File: src/rtl/sequenciador_calculadora.sv
`default_nettype none
// ============================================================================
// Module     : sequenciador_calculadora
// Description: Sequences one command at a time into an external combinational
//              calculator, waits ESPERA cycles, captures and delivers the result
//              with a valid/ready handshake. Optional flags: SEQUENCIADOR_FLAGS_EN.
// Revision   : 1.0 - initial release
// ============================================================================
module sequenciador_calculadora #(
    parameter int ESPERA = 1
) (
    input  logic       clk,
    input  logic       rst_n,
    input  logic       in_valid,
    output logic       in_ready,
    input  logic [7:0] op_A,
    input  logic [7:0] op_B,
    input  logic [2:0] op_codigo,
    output logic [7:0] calc_A,
    output logic [7:0] calc_B,
    output logic [2:0] calc_codigo,
    input  logic [7:0] calc_saida,
    output logic       res_valid,
    input  logic       res_ready,
    output logic [7:0] resultado,
`ifdef SEQUENCIADOR_FLAGS_EN
    output logic       flag_zero,
    output logic       flag_codigo_invalido,
`endif
    output logic [7:0] contador
);

    localparam logic [3:0] c_espera = 4'(ESPERA);

    typedef enum logic [1:0] {
        OCIOSO  = 2'd0,
        EMITE   = 2'd1,
        ENTREGA = 2'd2
    } estado_t;

    estado_t    r_estado;
    estado_t    w_proximo;
    logic [3:0] r_espera;
    logic       w_aceita;
    logic       w_captura;
    logic       w_entrega;

    always_ff @(posedge clk or negedge rst_n) begin
        if (!rst_n) begin
            r_estado <= OCIOSO;
        end else begin
            r_estado <= w_proximo;
        end
    end

    always_comb begin
        w_proximo = r_estado;
        w_aceita  = 1'b0;
        w_captura = 1'b0;
        w_entrega = 1'b0;
        case (r_estado)
            OCIOSO: begin
                if (in_valid) begin
                    w_aceita  = 1'b1;
                    w_proximo = EMITE;
                end
            end
            EMITE: begin
                // Capture on the last wait cycle so ESPERA=1 gives one-cycle latency.
                if (r_espera == 4'd1) begin
                    w_captura = 1'b1;
                    w_proximo = ENTREGA;
                end
            end
            ENTREGA: begin
                if (res_ready) begin
                    w_entrega = 1'b1;
                    w_proximo = OCIOSO;
                end
            end
            default: begin
                w_proximo = OCIOSO;
            end
        endcase
    end

    assign in_ready  = (r_estado == OCIOSO);
    assign res_valid = (r_estado == ENTREGA);

    always_ff @(posedge clk or negedge rst_n) begin
        if (!rst_n) begin
            calc_A      <= 8'd0;
            calc_B      <= 8'd0;
            calc_codigo <= 3'd0;
            r_espera    <= 4'd0;
            resultado   <= 8'd0;
            contador    <= 8'd0;
        end else begin
            if (w_aceita) begin
                calc_A      <= op_A;
                calc_B      <= op_B;
                calc_codigo <= op_codigo;
                r_espera    <= c_espera;
            end else if (r_estado == EMITE) begin
                r_espera <= r_espera - 4'd1;
            end
            if (w_captura) begin
                resultado <= calc_saida;
            end
            if (w_entrega) begin
                contador <= contador + 8'd1;
            end
        end
    end

`ifdef SEQUENCIADOR_FLAGS_EN
    always_ff @(posedge clk or negedge rst_n) begin
        if (!rst_n) begin
            flag_zero            <= 1'b0;
            flag_codigo_invalido <= 1'b0;
        end else if (w_captura) begin
            flag_zero            <= (calc_saida == 8'd0);
            flag_codigo_invalido <= calc_codigo[2];
        end
    end
`endif

endmodule
`default_nettype wire

File: config.mk
export PLATFORM = ihp-sg13g2
export DESIGN_NAME = sequenciador_calculadora
export DESIGN_NICKNAME = d
export VERILOG_FILES = /design/src/rtl/sequenciador_calculadora.sv
export SDC_FILE = /design/constraint.sdc
export NUM_CORES = 1
export LEC_CHECK = 0
export BUFFER_PORTS_ARGS = -buffer_cell sg13g2_buf_2
export CORE_ASPECT_RATIO = 1.1
export CORE_MARGIN = 25
export CORE_UTILIZATION = 25
export DETAILED_ROUTE_END_ITERATION = 10
export GPL_TIMING_DRIVEN = 0
export PLACE_DENSITY = 0.52
export SYNTH_ARGS = -nofsm -noshare
export SYNTH_HDL_FRONTEND = slang
export SYNTH_SLANG_ARGS = --single-unit
File: constraint.sdc
create_clock -name clk -period 1.55 [get_ports clk]
set_clock_uncertainty 0.15 [all_clocks]
set_input_delay 0 -clock clk [delete_from_list [all_inputs] [get_ports clk]]
set_output_delay 0 -clock clk [all_outputs]
set_load 0.1 [all_outputs]
==> flow_summary.yaml, run 1 <==
layout:
  post-route-util: 0.372
  area_growth_pct: 44.5
  finish.net_count: 270
  layout-drive-gt1-share: 0.352
  layout_common_cells: "70 x buf_2, 41 x dfrbpq_1, 31 x dlygate4sd3_1, 28 x mux2_1, 12 x buf_4"
  final_common_cell: "buf_2"
  nFillCells: 734
  diodes: 0
die:
  rows: 30
  die_area_um2: 25900
  die_h_um: 166
  initial_core_util: 0.257
  core_um2: 11900
  n_tap_cell: 0
  die_w_um: 156
  num_io_pins: 68
run_status:
  outcome: "finished clean"
worst_setup_path:
  cpMaxStageDelayCell: "dfrbpq_1"
  crit_family: "buffers and inverters"
  worst-path-buf-inv: 5
  endpoint_kind: "flop"
  cp_slowest_stage_delay_ns: 0.19
  critPathLaunchType: "flop"
  cp.depth: 8
  path_cells: "buf_2 -> nor2_2 -> nand2_1 -> buf_4 -> buf_2 -> buf_4 -> buf_2 -> mux2_1"
  required_ns: 1.51
  critPathArrivalTime_ns: 1.38
  rr_worst_depth: 8
  worstPathMaxFanout: 8
  path_common_cell: "buf_2"
  critPathKind: "reg -> reg"
yosys:
  synthXorXnorAreaFrac: 0.0379
  synth_comb_area_leader: "multiplexers"
  synth-simple-area-share: 0.0893
  ys_warn_count: 1
  netlist_area_um2: 3070
  synth-main-ff-cell: "dfrbpq_1"
  synth.area.mux_share: 0.166
  synthCells: 120
  ys_types: 23
  seq_area_frac_synth: 0.655
  avgSynthCellArea_um2: 25.6
  syn-num-nets: 151
  ys_seq_elements: 41
  synth_compound_area_frac: 0.0308
timing:
  drv_fanout: 0
  tightestPinTransition_ns: 0.249
  finalMaxSlewViolations: 0
  tns_ns: 0
  relSlewSlack: 0.901
  setup_viol: 0
  hold_viol: 0
  rsz0062_at_grt: "no"
  clock.fmax_mhz: 708
  min_period_over_period: 0.911
  fin_crit_ns: 1.41
power:
  p_per_area_nw_per_um2: 1170
  p_leak_uw: 0.503
  irDropWorstVdd_uv: 5770
clocking:
  numCtsBuffers: 9
  root_buffer: "buf_4"
  tritoncts: "done"
  cts.htree.levels: 3
  cts_buffer_depth: 2
  path_clk_slew_ns: 0.04
  worstSkewPairLatency_ns: 0.23
  cts.sinks: 41
global_route:
  grt_pass1_wl_um: 11200
  gr-usage-all-layers: 0.0414
  overflow: 0
  grt_max_degree: 9
  grt_pass1_vias: 1490
  antenna_found_initial: 0
detailed_routing:
  drt-wirelength-per-cell_um: 30.1
  wirelength_um: 7350
  vias_per_cell: 5.28
  drt-pass1-iter-count: 4
  drtIter0Drc: 39
  ant_nets: 0
  dr_total_vias: 1289
  post-route-drc-count: 0
placed_design:
  port_buffers: 67
  hpwlAfterDp_um: 5500
  routabilityCongestion: 0.516
worst_hold_path:
  worstHoldPathType: "in -> async"
run:
  drv_cap: 0
## power by group
part	internal, µW	switching [µW]
Clock	227	257
Combinational	702	1750
Sequential	2060	185
## per-stage QoR
stage | std cells | hold slack (ns) | total power (µW) | setup WS, ns | area [µm²]
floorplan | 120 | -0.0681 | 4130 | 0.207 | 3070
global placement | 187 | 0.0138 | 4620 | 0.396 | 3680
detailed placement | 197 | 0.0166 | 4650 | -0.159 | 3750
CTS | 244 | 0.00882 | 5220 | 0.0575 | 4430
global route | 244 | 0.0278 | 5410 | 0.0316 | 4430
finish | 244 | 0.00814 | 5170 | 0.137 | 4430
## what timing repair did
| action | CTS | global route |
|---|---|---|
| hold buffers | 31 | 0 |
| endpoints found under the hold margin | 41 | 0 |
| setup endpoints to repair | 8 | 8 |
| gates resized for setup | 2 | 1 |
| setup buffers | 0 | 0 |
## registers in the layout (all words and copies together), names as in the netlist
register	cells
resultado	8
calc_B	8
contador	8
r_espera	4
r_estado	2
calc_A	8
calc_codigo	3
## cell usage after synthesis, types with 2 or more instances
cell type,number,area (µm²)
nand2_1,3,21.8
and2_1,2,18.1
or4_1,2,29.0
nand4_1,3,32.7
mux2_1,28,508
nor3_1,3,27.2
a21oi_1,2,18.1
nor2_1,3,21.8
nor4_2,2,43.5
xnor2_1,5,72.6
buf_4,3,43.5
dfrbpq_1,41,2010
o21ai_1,7,63.5
nand2b_1,2,18.1
xor2_1,3,43.5
inv_1,4,21.8
## cells by family after synthesis
group / after synthesis
AND/OR/NAND/NOR: 26
flip-flops: 41
buffers and inverters: 7
multiplexers: 28
AO/OA/AOI/OAI: 10
XOR/XNOR: 8
## cell type report
class	count	area [µm²]	share of cell area
clock inverters	7	38.1	0.00860
plain buffers	3	43.5	0.00983
multi-input cells	72	996	0.225
clock buffers	9	131	0.0295
inverters	4	21.8	0.00491
repair buffers	108	1190	0.269
flip-flops and latches	41	2010	0.453
## final timing paths
kind	endpoint	slack [ns]	from
min in group clk	r_estado[1]	0.14	res_ready
worst min-delay path	calc_B[4]	0.008	rst_n
worst max-delay path	calc_A[5]	0.14	r_estado[1]
max in group asynchronous	calc_B[7]	0.92	rst_n
worst max register to register	calc_A[5]	0.14	r_estado[1]
worst min register to register	contador[7]	0.14	contador[7]
## routing by layer
| layer | global-route usage | up-vias | wire length [µm] |
|---|---|---|---|
| Metal5 | 0 | - | 0 |
| Metal4 | 0.00104 | 0 | 54 |
| Metal3 | 0.0667 | 9 | 3250 |
| Metal2 | 0.101 | 580 | 4050 |
| Metal1 | - | 700 | - |
No activity file was read; power rests on OpenSTA's default activity.
==> inputs of run 2 (changes only) <==
- GPL_TIMING_DRIVEN: 0 -> unset
- clock period: 1.55 -> 1.4 ns (I/O delays scaled with it)
==> run 2 against run 1 <==
Effect of this change: sequential power is 12% higher; first-iteration DRC count shrank 18%; via count fell by 3.8%; critical path depth fell by 4; register-to-register slack improved by 0.08 ns; die area unchanged; combinational power rose by 8%; design area decreased by 0.20%; critical endpoint is now resultado[7].
==> flow_summary.yaml, run 2 (synthesis results as in run 1) <==
run_status:
  outcome: "finished clean"
clocking:
  cts_buffer_depth: 2
  tritoncts: "done"
  worstSkewPairLatency_ns: 0.22
  numCtsBuffers: 9
  root_buffer: "buf_4"
  path_clk_slew_ns: 0.04
  cts.sinks: 41
  ctsResizeCount: 0
  cts_setup_buffers: 0
  hold_buffers: 30
  cts.htree.levels: 3
layout:
  stdcell_area_um2: 4420
  post-route-util: 0.371
  layout_common_cells: "69 x buf_2, 41 x dfrbpq_1, 30 x dlygate4sd3_1, 28 x mux2_1, 11 x inv_1"
  diodes: 0
  nFillCells: 751
  layout-drive-gt1-share: 0.344
  area_growth_pct: 44.2
  finish.net_count: 270
  final_common_cell: "buf_2"
global_route:
  overflow: 0
  grt_pass1_wl_um: 10600
  gr-usage-all-layers: 0.0388
  grt_max_degree: 9
  antenna_found_initial: 0
  grt_pass1_vias: 1406
power:
  irDropWorstVdd_uv: 6570
  p_leak_uw: 0.500
  power_uw: 5660
  p_per_area_nw_per_um2: 1280
detailed_routing:
  wl_metal3_um: 2990
  vias_per_cell: 5.08
  drt-metal2-wl_um: 3860
  post-route-drc-count: 0
  drtIter0Drc: 32
  wirelength_um: 6860
  dr_total_vias: 1240
  drt-pass1-iter-count: 4
  drt-wirelength-per-cell_um: 28.1
  ant_nets: 0
  wl_metal4_um: 7
timing:
  relSlewSlack: 0.875
  rsz0062_at_grt: "no"
  setup_slack_ns: 0.221
  min_period_over_period: 0.842
  fin_crit_ns: 1.18
  setup_viol: 0
  hold_viol: 0
  clock.fmax_mhz: 848
  tightestPinTransition_ns: 0.313
  tns_ns: 0
  drv_fanout: 0
  finalMaxSlewViolations: 0
placed_design:
  routabilityCongestion: 0.517
  dp_slack_ns: 0.202
  hpwlAfterDp_um: 5310
  port_buffers: 67
  place_area_um2: 3760
die:
  die_w_um: 156
  core_um2: 11900
  n_tap_cell: 0
  rows: 30
  initial_core_util: 0.257
  num_io_pins: 68
  die_h_um: 166
  die_area_um2: 25900
worst_setup_path:
  rr_worst_depth: 4
  critPathKind: "reg -> reg"
  required_ns: 1.36
  critPathLaunchType: "flop"
  reg2reg_slack_ns: 0.22
  endpoint_kind: "flop"
  worstPathMaxFanout: 7
  critPathArrivalTime_ns: 1.14
worst_hold_path:
  min_path_cells: 1
  worstHoldPathType: "reg -> reg"
run:
  drv_cap: 0
==> run 2: cell count changes in the layout (fill, tap and decap cells not counted), sizes merged <==
cell	change
buf	+1
dlygate4sd3	-1
==> run 2: layout make-up <==
type                    count  area [µm²]  area share
flip-flops and latches     41        2010       0.454
repair buffers            111        1230       0.277
multi-input cells          72         996       0.225
clock buffers               9         131      0.0295
clock inverters             7        38.1     0.00862
inverters                   4        21.8     0.00492
==> run 2: per-layer routing <==
metal	vias up	GRT usage	part of all wire
Metal1	697	-	-
Metal2	539	0.0974	0.56
Metal3	4	0.0612	0.44
Metal4	0	0	0.0010
Metal5	-	0	0
==> run 2: path summary, 6_finish.rpt <==
path | startpoint | to
min | contador[7] | contador[7]
max in group asynchronous | rst_n | calc_B[2]
max reg2reg | r_estado[0] | resultado[7]
min reg2reg | contador[7] | contador[7]
max | r_estado[0] | resultado[7]
min in group asynchronous | rst_n | r_estado[1]
==> run 2: worst max-delay path, cell delays in order (launching register included) <==
cell,delay [ns]
dfrbpq_1,0.25
nand2b_1,0.10
or4_1,0.26
buf_2,0.16
mux2_1,0.15
==> run 2: stage by stage <==
step / std cells / hold WS [ns]
5_1_grt: 244 / 0.151
3_3_place_gp: 198 / 0.0183
2_1_floorplan: 120 / -0.0681
6_report: 244 / 0.127
3_5_place_dp: 198 / 0.0200
4_1_cts: 244 / 0.130
==> run 2: power breakdown <==
group / internal, µW / switching [µW] / total (µW)
registers: 2280 / 221 / 2500
logic: 737 / 1910 / 2640
clock network: 251 / 264 / 515
==> inputs of run 3 (changes only) <==
- PLACE_DENSITY: 0.52 -> 0.54
- clock period: 1.4 -> 1 ns (I/O delays scaled with it)
==> run 3 against run 2 <==
Effect of this change: the run now ends with negative setup slack unresolved; maximum frequency increased by 15%; sequential share of layout area shrank 2.1 points; largest power group unchanged; design area up 5.7%; highest routed layer is now Metal3; critical endpoint is now resultado[3]; worst setup slack got worse by 0.25 ns; worst hold slack got worse by 0.0018 ns; first-iteration DRC count unchanged; die area stayed put; total power is 45% higher.
==> flow_summary.yaml, run 3 (synthesis results as in run 1) <==
run_status:
  outcome: "complete, but fails checks"
  violations: "negative setup slack"
die:
  n_tap_cell: 0
  die_h_um: 166
  die_w_um: 156
  num_io_pins: 68
  initial_core_util: 0.257
  rows: 30
  core_um2: 11900
  die_area_um2: 25900
global_route:
  antenna_found_initial: 0
  grt_pass1_wl_um: 10900
  grt_pass1_vias: 1491
  grt_use_metal2: 0.107
  metal3_usage: 0.0580
  overflow: 0
  grt.busiest_layer: "Metal2"
  grt_max_degree: 9
  gr-usage-all-layers: 0.0400
  grt_use_metal4: 0
clocking:
  path_clk_slew_ns: 0.04
  cts_buffer_depth: 2
  root_buffer: "buf_4"
  cts.htree.levels: 3
  cts.sinks: 41
  tritoncts: "done"
  worstSkewPairLatency_ns: 0.23
  numCtsBuffers: 9
layout:
  diodes: 0
  regArea_um2: 2020
  area_growth_pct: 52.4
  layout-drive-gt1-share: 0.395
  finalNonFillerCells: 261
  layout_common_cells: "69 x buf_2, 32 x dfrbpq_1, 30 x dlygate4sd3_1, 28 x mux2_1, 20 x buf_1"
  multi_input_area_um2: 1010
  nFillCells: 729
  post-route-util: 0.392
  final_common_cell: "buf_2"
  stdcell_area_um2: 4670
  finish.net_count: 287
timing:
  min_period_over_period: 1.03
  fin_crit_ns: 1.03
  hold_viol: 0
  tightestPinTransition_ns: 0.229
  setup_slack_ns: -0.0262
  setup_viol: 9
  relSlewSlack: 0.909
  drv_fanout: 0
  tns_ns: -0.181
  clock.fmax_mhz: 974
  rsz0062_at_grt: "yes"
  finalMaxSlewViolations: 0
placed_design:
  port_buffers: 67
  place_area_um2: 3890
  routabilityCongestion: 0.501
  place_inst: 208
  hpwlAfterDp_um: 5420
worst_setup_path:
  worstPathMaxFanout: 8
  endpoint_kind: "flop"
  critPathArrivalTime_ns: 0.99
  critPathKind: "reg -> reg"
  critPathLaunchType: "flop"
  required_ns: 0.97
detailed_routing:
  wl_metal3_um: 2800
  drtIter0Drc: 32
  dr_total_vias: 1275
  ant_nets: 0
  vias_per_cell: 4.89
  post-route-drc-count: 0
  drt-pass1-iter-count: 4
  drt-wirelength-per-cell_um: 27.2
  wl_metal4_um: 0
  drt-metal2-wl_um: 4300
  wirelength_um: 7100
power:
  p_leak_uw: 0.491
  power.net_switching_uw: 3420
  seqPwrFrac: 0.421
  p_per_area_nw_per_um2: 1750
  clockPowerShare: 0.092
  switching_share: 0.418
  internal-power_uw: 4760
  pwr-share-comb: 0.487
  irDropWorstVdd_uv: 16300
run:
  drv_cap: 0
worst_hold_path:
  worstHoldPathType: "reg -> reg"
## run 3: cell count changes in the layout (fill, tap and decap cells not counted), sizes merged
cell / change
buf: +17
## run 3: final cells by class
cell class | count | area share
clock buffer | 9 | 0.0280
clock inverter | 7 | 0.00816
inverter | 4 | 0.00466
multi-input combinational | 72 | 0.216
sequential | 41 | 0.433
timing repair buffer | 128 | 0.310
## run 3: metrics by stage
| stage | worst slack [ns] | total power, µW | hold WS (ns) |
|---|---|---|---|
| floorplan | -0.272 | 6470 | -0.0681 |
| global placement | -0.0334 | 7290 | 0.0192 |
| detailed placement | -0.0132 | 7290 | 0.0246 |
| CTS | -0.0235 | 8190 | 0.131 |
| global route | -0.0888 | 8560 | 0.134 |
| finish | -0.0262 | 8180 | 0.125 |
## run 3: what timing repair did
| action | 4_1_cts | 5_1_grt |
|---|---|---|
| gates cloned | 0 | 0 |
| pin swaps | 4 | 8 |
| hold buffers | 30 | 0 |
| setup buffers | 4 | 5 |
| hold endpoints to repair | 52 | 0 |
| gates resized for setup | 5 | 7 |
| setup endpoints to repair | 12 | 33 |
## run 3: power by group through the flow
stage | Clock [µW] | Sequential, µW | Combinational (µW)
floorplan | 0 | 5490 | 979
global placement | 0 | 3470 | 3820
detailed placement | 0 | 3480 | 3810
CTS | 786 | 3450 | 3950
global route | 860 | 3510 | 4190
finish | 750 | 3440 | 3980
## run 3: layer usage
metal,vias up,part of all wire
Metal2,542,0.61
Metal3,0,0.39
Metal1,733,-
Metal4,0,0
Metal5,-,0
## run 3: worst max-delay path, cell delays in order, from the launching register on
cell and delay [ns]:
dfrbpq_2 0.21, nand2b_1 0.10, or4_1 0.23, buf_8 0.11, mux2_1 0.13
## run 3: worst paths after layout
path                                  end  slack [ns]  depth (start not counted)        start
max in group asynchronous  calc_codigo[0]        0.17                          3        rst_n
setup reg to reg             resultado[3]       -0.03                          4  r_estado[1]
hold reg to reg               contador[7]        0.13                          1  contador[7]
setup / recovery             resultado[3]       -0.03                          4  r_estado[1]
min in group asynchronous     r_espera[0]        0.24                          2        rst_n
hold / removal                contador[7]        0.13                          1  contador[7]
